### src/rtl/ripple_carry_adder.sv
// 8-bit ripple-carry adder: {E, F} = A + B + C, result registered.
// Define RIPPLECARRY_INREG_EN to also register A, B and C, for a latency of 2.

module rca_full_adder (
  input  logic a,
  input  logic b,
  input  logic ci,
  output logic s,
  output logic co
);

  logic p;

  assign p  = a ^ b;
  assign s  = p ^ ci;
  assign co = (a & b) | (ci & p);

endmodule

module ripple_carry_adder (
  output logic       E,
  output logic [7:0] F,
  input  logic [7:0] A,
  input  logic [7:0] B,
  input  logic       C,
  input  logic       clk,
  input  logic       rst_n
);

  localparam int unsigned W = 8;

  logic [W-1:0] op_a;
  logic [W-1:0] op_b;
  logic         op_c;
  logic [W:0]   carry;
  logic [W-1:0] sum_c;

`ifdef RIPPLECARRY_INREG_EN
  // Operand registers in front of the carry chain
  always_ff @(posedge clk or negedge rst_n) begin
    if (!rst_n) begin
      op_a <= '0;
      op_b <= '0;
      op_c <= 1'b0;
    end else begin
      op_a <= A;
      op_b <= B;
      op_c <= C;
    end
  end
`else
  assign op_a = A;
  assign op_b = B;
  assign op_c = C;
`endif

  // Carry ripples from bit 0 to bit W-1; no lookahead
  assign carry[0] = op_c;

  for (genvar i = 0; i < W; i++) begin : g_cell
    rca_full_adder u_fa (
      .a  (op_a[i]),
      .b  (op_b[i]),
      .ci (carry[i]),
      .s  (sum_c[i]),
      .co (carry[i+1])
    );
  end

  // Result register
  always_ff @(posedge clk or negedge rst_n) begin
    if (!rst_n) begin
      F <= '0;
      E <= 1'b0;
    end else begin
      F <= sum_c;
      E <= carry[W];
    end
  end

endmodule

### config.mk
export PLATFORM = ihp-sg13g2
export DESIGN_NAME = ripple_carry_adder
export DESIGN_NICKNAME = d
export VERILOG_FILES = /design/src/rtl/ripple_carry_adder.sv
export SDC_FILE = /design/constraint.sdc
export NUM_CORES = 1
export LEC_CHECK = 0
export ABC_AREA = 1
export BUFFER_PORTS_ARGS = -buffer_cell sg13g2_buf_4
export CORE_AREA = 30 30 93 96
export CTS_BUF_LIST = sg13g2_buf_2 sg13g2_buf_4 sg13g2_buf_8
export CTS_CLUSTER_DIAMETER = 150
export DETAILED_ROUTE_END_ITERATION = 10
export DIE_AREA = 0 0 123 126
export RECOVER_POWER = 100
export SYNTH_ARGS = -nofsm -noshare
export SYNTH_HDL_FRONTEND = slang
export SYNTH_SLANG_ARGS = --single-unit
### constraint.sdc
create_clock -name clk -period 2.5 [get_ports clk]
set_input_delay 0.25 -clock clk [delete_from_list [all_inputs] [get_ports clk]]
set_output_delay 0.25 -clock clk [all_outputs]
set_load 0.03 [all_outputs]
==> summary.md, run 1 <==
| Metric | Value |
|---|---|
| DRC | 0 |
| Crit. End Element | register |
| Vias per std cell | about 4.5 |
| Worst-margin pin slew | 0.180 ns |
| Final TNS setup | 0 ns |
| Die area | 15500 um^2 |
| TritonRoute pass-1 iters | 2 |
| RSZ-0062 raised after global routing | no |
| Endpoints failing hold | 0 |
| Ant diodes | 0 |
| Top-area cell type share of the netlist area | 48.3% |
| CTS Buf Count | 3 |
| Clock Tree Buf Depth | 2 |
| Synthesized cell area | 913 um^2 |
| Critical path class | in2reg |
| Core Footprint | 4010 um^2 |
| Max-cap violations | 0 |
| Hold Slack | 0.266 ns |
| PwrDens | 301 nW/um^2 |
| Crit Path Max Fanout | 2 |
| CP bufs+invs | 1 |
| Leakage | 0.177 uW |
| Hold WC Path Type | in2reg |
| Vias | 383 |
| Critical Path, Cell by Cell | dlygate4sd2_1 -> nor2_1 -> o21ai_1 -> nand2_1 -> nand2_1 -> nand2_2 -> nand2_1 -> nand2_2 -> nand2_1 -> nand2_2 -> nand2_1 -> nand2_2 -> nand2_1 -> nand2_1 -> nand2_1 -> nand2_1 -> nand2_1 |
| Post-synthesis net count | 72 |
| Die width | between 100 and 150 um |
| Clk root buf | buf_2 |
| Vias in the first global route | 438 |
| CTS Hold Bufs | 0 |
| Starting Density | 22.8% |
| CP startpoint kind | input port |
| Nets | 105 |
| #FFs+latches synth | 9 |
| Iter 0 DRT Violations | 12 |
| Top cell by count, worst path | nand2_1 |
| Status | finished clean |
| Synth area leader | dfrbpq_1 |
| # Taps | 0 |
| Final ANT Viol Nets | 0 |
| Area after DPL | roughly 1300 um^2 |
| Req. time, crit path | 2.54 ns |
| Placer's final routability congestion estimate | a little over 0.5 |
| DR WL/cell | 23.7 um |
| Avg Cell Area, Syn | 17.2 um^2 |
| Area growth syn-to-layout | 36.2% |
| First-pass GRT wire length | 3.12 mm |
| Detailed placement HPWL | about 1.8 mm |
| Top cells by area, synth | dfrbpq_1 (48%), xor2_1 (21%), nand2_2 (13%), nand2_1 (10%), xnor2_1 (1.6%) |
| Period minus WS final | around 1.5 ns |
| Die height | 126 um |
| Post_cts resized | 0 |
| Post-synthesis sequential area ratio | 48.3% |
| GRT Total Usage | 1.98% |
| Layout cell share with drive strength beyond 1 | between 20 and 30% |
| Max Fclk | 668 MHz |
| CTS clk-pin slew, worst paths | ~0.050 ns |
| Max VDD drop | 2.03 mV |
| H-tree depth reported by CTS | 1 |
| TritonCTS clock tree | done |
| Mapped Cells | 53 |
| Delay-heaviest family, CP | simple AND/OR/NAND/NOR gates |
| Cell row count | 17 |
| Slew headroom | 92.8% |
| Period utilization | 59.9% |
| Final Max Slew Viols | 0 |
| Cell area after layout | 1240 um^2 |
| Ys Warns | 1 |
| Buffers added on ports | 27 |
| Postcts setup bufs | 0 |
| Crit-path slowest cell | dlygate4sd2_1 |
| Setup Viol. Count Final | 0 |
| Post-synth cell types | 11 |
| Antenna violations before repair | 0 |
| Routed wire length | just over 2 mm |
| Largest net degree at the start of global routing | 8 |
| Grt ovf | 0 |
| Max-fanout violation count | 0 |
| Clock sink total | 9 |
| I/O Pins | 28 |
| Data arrival, critical path | 1.54 ns |
| Critical path's largest stage delay | 0.20 ns |
## through the flow
| step | util (%) | power (uW) | setup slack, ns | std cells |
|---|---|---|---|---|
| floorplan | - | 288 | 1.38 | 53 |
| global placement | 32.7 | 346 | 1.25 | 81 |
| detailed placement | 32.7 | 348 | 1.19 | 81 |
| CTS | 33.5 | 402 | 1.35 | 85 |
| global route | 31.0 | 392 | 0.859 | 85 |
| finish | 31.0 | 375 | 1.00 | 85 |
## synthesized netlist by cell type
master,instances
dfrbpq_1,9
inv_1,1
inv_4,1
nand2_1,13
nand2_2,11
nand3_1,1
nor2_2,1
nor2b_1,1
o21ai_1,1
xnor2_1,1
xor2_1,13
## area by class of cell
type                       instances  area, um^2
clock inverter                     1        5.44
fill                             287        2770
sequential                         9         441
clock buffer                       3        27.2
timing repair buffer              28         327
inverter                           2        16.3
multi-input combinational         42         426
## registers in the layout, indices dropped and copies added (netlist names)
| register | count |
|---|---|
| E | 1 |
| F | 8 |
## cell usage in the layout (no fill, tap or decap)
| master | Yosys | layout |
|---|---|---|
| buf_1 | 0 | 11 |
| buf_2 | 0 | 3 |
| buf_4 | 0 | 16 |
| dfrbpq_1 | 9 | 9 |
| dlygate4sd2_1 | 0 | 1 |
| inv_1 | 1 | 2 |
| inv_4 | 1 | 1 |
| nand2_1 | 13 | 20 |
| nand2_2 | 11 | 4 |
| nand3_1 | 1 | 1 |
| nor2_1 | 0 | 1 |
| nor2b_1 | 1 | 1 |
| o21ai_1 | 1 | 1 |
| xnor2_1 | 1 | 1 |
| xor2_1 | 13 | 13 |
## logic make-up (layout without fill, tap and decap cells)
logic type | Yosys count | in the layout | synth area share [%]
AND/OR/NAND/NOR | 27 | 27 | 26.6
buffers and inverters | 2 | 34 | 1.79
XOR/XNOR | 14 | 14 | 22.3
flip-flops | 9 | 9 | 48.3
AO/OA/AOI/OAI | 1 | 1 | 0.994
## final timing paths
check,from,endpoint,slack (ns),cells past startpoint
min,C,F[0],0.27,3
max,B[0],E,1.00,17
max in group asynchronous,rst_n,E,1.96,2
min in group asynchronous,rst_n,F[0],0.29,1
## layer usage
metal	vias up	track usage [%]	routed length, um
Metal2	152	5.35	1190
Metal3	0	2.88	830
Metal4	0	0	0
Metal5	-	0	0
Metal1	231	-	-
## report_power, final
group | switching, uW | total (uW) | internal, uW
sequential | 2.77 | 227 | 224
clock | 29.0 | 54.1 | 25.0
combinational | 56.5 | 93.9 | 37.4
total | 88.2 | 375 | 286
No activity file was read; power rests on OpenSTA's default activity.
==> run 2, diff against run 1 <==
Clock period 2.5 ns to 1.4 ns, I/O delays scaled along.
==> summary.md, run 2 (synthesis gave the netlist of run 1 again) <==
| Metric | Value |
|---|---|
| Leakage | 0.177 uW (about the same) |
| Cell row count | 17 (unchanged) |
| Die height | 126 um (unchanged) |
| Vias per std cell | 4.42 (was 4.51) |
| Starting Density | 22.8% (unchanged) |
| Max-cap violations | 0 (unchanged) |
| # Taps | 0 (unchanged) |
| Crit. End Element | register (unchanged) |
| Critical path class | in2reg (unchanged) |
| Vias in the first global route | 428 (was 438) |
| CTS clk-pin slew, worst paths | 0.05 ns (about the same) |
| Final Max Slew Viols | 0 (unchanged) |
| GRT Total Usage | 1.93% (was 1.98%) |
| Post_cts resized | 0 (unchanged) |
| Hold Slack | 0.159 ns (was 0.266 ns) |
| Max VDD drop | 1.12 mV (was 2.03 mV) |
| Layout cell share with drive strength beyond 1 | 36.5% (was 28.2%) |
| Core Footprint | 4010 um^2 (unchanged) |
| Area growth syn-to-layout | 39.0% (was 36.2%) |
| Area after DPL | 1310 um^2 (unchanged) |
| Placer's final routability congestion estimate | 0.495 (was 0.505) |
| Vias | 376 (was 383) |
| Clock Tree Buf Depth | 2 (unchanged) |
| Slew headroom | 92.8% (about the same) |
| Endpoints failing hold | 0 (unchanged) |
| Max Fclk | 877 MHz |
| TritonRoute pass-1 iters | 2 (unchanged) |
| Top reg by flops | F (unchanged) |
| Period utilization | 81.5% |
| CTS Hold Bufs | 0 (unchanged) |
| Die area | 15500 um^2 (unchanged) |
| Hold WC Path Type | in2reg (unchanged) |
| Clk root buf | buf_2 (unchanged) |
| H-tree depth reported by CTS | 1 (unchanged) |
| Die width | 123 um (unchanged) |
| Number of flip-flops in the largest register | 8 (unchanged) |
| CP startpoint kind | input port (unchanged) |
| I/O Pins | 28 (unchanged) |
| First-pass GRT wire length | 2.98 mm (was 3.12 mm) |
| Period minus WS final | 1.14 ns |
| Grt ovf | 0 (unchanged) |
| Max-fanout violation count | 0 (unchanged) |
| Req. time, crit path | 1.44 ns (was 2.54 ns) |
| Cell area after layout | 1270 um^2 (was 1240 um^2) |
| Regs by FF count | F (8), E (1) (unchanged) |
| Commonest non-fill, non-tap cell in the layout | buf_4 (was nand2_1) |
| Post-layout power | 669 uW (was 375 uW) |
| Buffers added on ports | 27 (unchanged) |
| Worst-margin pin slew | 0.182 ns (was 0.180 ns) |
| Data arrival, critical path | 1.18 ns (was 1.54 ns) |
| Final Util | 31.6% (was 31.0%) |
| Setup Viol. Count Final | 0 (unchanged) |
| Top cell by count, worst path | nand2_2 (was nand2_1) |
| Detailed placement HPWL | 1.85 mm (about the same) |
| Antenna violations before repair | 0 (unchanged) |
| Iter 0 DRT Violations | 13 (was 12) |
| Nets | 105 (unchanged) |
| Routed wire length | 1.99 mm (was 2.02 mm) |
| Largest net degree at the start of global routing | 8 (unchanged) |
| Final ANT Viol Nets | 0 (unchanged) |
| RSZ-0062 raised after global routing | no (unchanged) |
| CTS Buf Count | 3 (unchanged) |
| Postcts setup bufs | 0 (unchanged) |
| Final TNS setup | 0 ns (unchanged) |
| Ant diodes | 0 (unchanged) |
| Critical Path, Cell by Cell | dlygate4sd2_1 -> nor2_2 -> o21ai_1 -> nand2_1 -> nand2_2 -> nand2_1 -> nand2_2 -> nand2_2 -> nand2_2 -> nand2_2 -> nand2_2 -> nand2_2 -> nand2_2 -> nand2_2 -> nand2_2 -> nand2_1 -> nand2_1 (was dlygate4sd2_1 -> nor2_1 -> o21ai_1 -> nand2_1 -> nand2_1 -> nand2_2 -> nand2_1 -> nand2_2 -> nand2_1 -> nand2_2 -> nand2_1 -> nand2_2 -> nand2_1 -> nand2_1 -> nand2_1 -> nand2_1 -> nand2_1) |
| Most frequent cells in the layout | buf_4 (16), nand2_1 (14), xor2_1 (13), buf_1 (11), nand2_2 (10) (was nand2_1 (20), buf_4 (16), xor2_1 (13), buf_1 (11), dfrbpq_1 (9)) |
| Critical path's largest stage delay | 0.19 ns (was 0.20 ns) |
| PwrDens | 528 nW/um^2 (was 301 nW/um^2) |
| Status | finished clean (unchanged) |
| Clock sink total | 9 (unchanged) |
| DRC | 0 (unchanged) |
| Crit Path Max Fanout | 2 (unchanged) |
| DR WL/cell | 23.4 um (was 23.7 um) |
| TritonCTS clock tree | done (unchanged) |
| Crit-path slowest cell | dlygate4sd2_1 (unchanged) |
## run 2: cell type report
cell class | instances | area, um^2
multi-input combinational | 42 | 452
sequential | 9 | 441
clock inverter | 1 | 5.44
clock buffer | 3 | 27.2
timing repair buffer | 28 | 327
fill | 275 | 2740
inverter | 2 | 16.3
## run 2: path summary, 6_finish.rpt
| kind | start | to | slack, ns | depth (start not counted) |
|---|---|---|---|---|
| hold / removal | C | F[0] | 0.16 | 3 |
| setup / recovery | B[0] | E | 0.26 | 17 |
| min in group asynchronous | rst_n | F[0] | 0.18 | 1 |
| max in group asynchronous | rst_n | F[7] | 0.97 | 2 |
## run 2: critical path: cells and delay by family
| kind | cells | cell delay [ns] |
|---|---|---|
| buffers and inverters | 1 | 0.19 |
| AO/OA/AOI/OAI | 1 | 0.12 |
| AND/OR/NAND/NOR | 15 | 0.74 |
## run 2: through the flow
step           setup slack, ns  cells
2_1_floorplan            0.388     53
3_3_place_gp             0.262     81
3_5_place_dp             0.231     81
4_1_cts                  0.387     85
5_1_grt                  0.145     85
6_report                 0.260     85
## run 2: metal layers
layer / track usage (%) / wire, um / vias up
Metal3: 2.93 / 807 / 0
Metal4: 0 / 0 / 0
Metal2: 5.05 / 1180 / 143
Metal1: - / - / 233
Metal5: 0 / 0 / -
## run 2: power breakdown
| part | switching, uW | internal [uW] |
|---|---|---|
| Clock | 47.7 | 44.5 |
| Sequential | 5.17 | 400 |
| Combinational | 103 | 69.1 |
==> run 3, diff against run 2 <==
Clock period 1.4 ns to 1.15 ns, I/O delays scaled along.
==> summary.md, run 3 (synthesis gave the netlist of run 1 again) <==
| Metric | Value |
|---|---|
| Max VDD drop | 2.02 mV (was 1.12 mV) |
| Period utilization | a little over four fifths |
| Hold WC Path Type | in2reg (unchanged) |
| Period minus WS final | 0.958 ns |
| Cell row count | 17 (unchanged) |
| H-tree depth reported by CTS | 1 (unchanged) |
| Final Max Slew Viols | 0 (unchanged) |
| TritonRoute pass-1 iters | 2 (unchanged) |
| CTS Buf Count | 3 (unchanged) |
| Grt ovf | 0 (unchanged) |
| Top reg by flops | F (unchanged) |
| Area growth syn-to-layout | 39.4% (was 39.0%) |
| Die width | 123 um (unchanged) |
| Final TNS setup | 0 ns (unchanged) |
| Leakage | 0.175 uW (was 0.177 uW) |
| Antenna violations before repair | 0 (unchanged) |
| WL Metal3 | 800 um (was 807 um) |
| Max-fanout violation count | 0 (unchanged) |
| Crit Path Max Fanout | 2 (unchanged) |
| RSZ-0062 raised after global routing | no (unchanged) |
| Max Fclk | 1040 MHz |
| Die height | 126 um (unchanged) |
| Commonest non-fill, non-tap cell in the layout | buf_4 (unchanged) |
| Req. time, crit path | 1.19 ns (was 1.44 ns) |
| Vias per std cell | 4.27 (was 4.42) |
| # Taps | 0 (unchanged) |
| PwrDens | 646 nW/um^2 (was 528 nW/um^2) |
| Top layer in use | Metal3 (unchanged) |
| Layout cell share with drive strength beyond 1 | 37.2% (was 36.5%) |
| Vias in the first global route | 444 (was 428) |
| Post_cts resized | 0 (unchanged) |
| Hold Slack | 0.128 ns (was 0.159 ns) |
| Cell area after layout | 1270 um^2 (about the same) |
| Core Footprint | 4010 um^2 (unchanged) |
| Critical path class | in2reg (unchanged) |
| Status | finished clean (unchanged) |
| Number of flip-flops in the largest register | 8 (unchanged) |
| Hold depth | 3 (unchanged) |
| Crit. End Element | register (unchanged) |
| Postcts setup bufs | 0 (unchanged) |
| I/O Pins | 28 (unchanged) |
| CTS Hold Bufs | 0 (unchanged) |
| Setup Viol. Count Final | 0 (unchanged) |
| Clock Tree Buf Depth | 2 (unchanged) |
| TritonCTS clock tree | done (unchanged) |
| CP startpoint kind | input port (unchanged) |
| Data arrival, critical path | 1.00 ns (was 1.18 ns) |
| Final ANT Viol Nets | 0 (unchanged) |
| Routed wl Metal4 | 0 um (unchanged) |
| Regs by FF count | F (8), E (1) (unchanged) |
| Buffers added on ports | 27 (unchanged) |
| Starting Density | 22.8% (unchanged) |
| Nets | 106 (was 105) |
| CTS clk-pin slew, worst paths | 0.05 ns (about the same) |
| Max-cap violations | 0 (unchanged) |
| First-pass GRT wire length | 3.05 mm (was 2.98 mm) |
| Largest net degree at the start of global routing | 8 (unchanged) |
| Clk root buf | buf_2 (unchanged) |
| Routed length on Metal2 | 1.23 mm (was 1.18 mm) |
| Area after DPL | 1320 um^2 (was 1310 um^2) |
| Most frequent cells in the layout | buf_4 (16), xor2_1 (13), nand2_1 (13), buf_1 (13), nand2_2 (11) (was buf_4 (16), nand2_1 (14), xor2_1 (13), buf_1 (11), nand2_2 (10)) |
| Ant diodes | 0 (unchanged) |
| Clock sink total | 9 (unchanged) |
| Slew headroom | 92.9% (was 92.8%) |
| Iter 0 DRT Violations | 15 (was 13) |
| Die area | 15500 um^2 (unchanged) |
| Min-delay src | C (unchanged) |
| Worst-margin pin slew | 0.179 ns (was 0.182 ns) |
| Endpoint of the worst hold path | F[0] (unchanged) |
| DRC | 0 (unchanged) |
| Vias | 367 (was 376) |
| Routed wire length | 2.03 mm (was 1.99 mm) |
| DR WL/cell | 23.7 um (was 23.4 um) |
| GRT Total Usage | 1.98% (was 1.93%) |
| Endpoints failing hold | 0 (unchanged) |
| Detailed placement HPWL | 1.86 mm (was 1.85 mm) |
| FILL cells | 289 (was 275) |
| Placer's final routability congestion estimate | 0.494 (was 0.495) |
-- run 3: cell types whose count changed in the layout (fill, tap and decap cells not counted) --
cell / change
buf_1: +2
dlygate4sd2_1: -1
nand2_1: -1
nand2_2: +1
-- run 3: area by class of cell --
cell class / count / area, um^2 / area share (%)
Clock buffer: 3 / 27.2 / 2.14
Inverter: 2 / 16.3 / 1.28
Sequential cell: 9 / 441 / 34.7
Timing Repair Buffer: 29 / 327 / 25.7
Multi-Input combinational cell: 42 / 455 / 35.8
Clock inverter: 1 / 5.44 / 0.428
-- run 3: worst max path at each step --
stage	startpoint	endpoint	cells after the start	slack [ns]
global placement	A[0]	E	17	0.05
CTS	A[0]	E	17	0.18
detailed placement	A[0]	E	17	0.02
global route	B[0]	E	17	0.05
finish	B[0]	E	17	0.19
floorplan	A[0]	F[7]	16	0.16
-- run 3: layer usage --
metal / vias up / global-route usage, %
Metal3: 0 / 3.08
Metal1: 235 / -
Metal2: 132 / 5.08
Metal5: - / 0
Metal4: 0 / 0
-- run 3: per-stage QoR --
step / std cells / setup slack (ns) / power, uW / utilization (%)
global placement: 82 / 0.0534 / 754 / 32.9
floorplan: 53 / 0.163 / 627 / -
detailed placement: 82 / 0.0189 / 758 / 32.9
finish: 86 / 0.192 / 821 / 31.7
CTS: 86 / 0.182 / 875 / 33.7
global route: 86 / 0.0518 / 859 / 31.7
-- run 3: worst max-delay path, cell delays in order --
cell     delay, ns
buf_1         0.07
nor2_2        0.04
o21ai_1       0.10
nand2_1       0.08
nand2_2       0.05
nand2_2       0.05
nand2_2       0.04
nand2_2       0.05
nand2_2       0.04
nand2_2       0.05
nand2_2       0.04
nand2_2       0.05
nand2_2       0.05
nand2_2       0.05
nand2_2       0.04
nand2_1       0.05
nand2_1       0.03
-- run 3: power breakdown --
part           switching [uW]  internal [uW]
registers                6.63            487
clock network            62.3           54.2
logic                     126           84.5
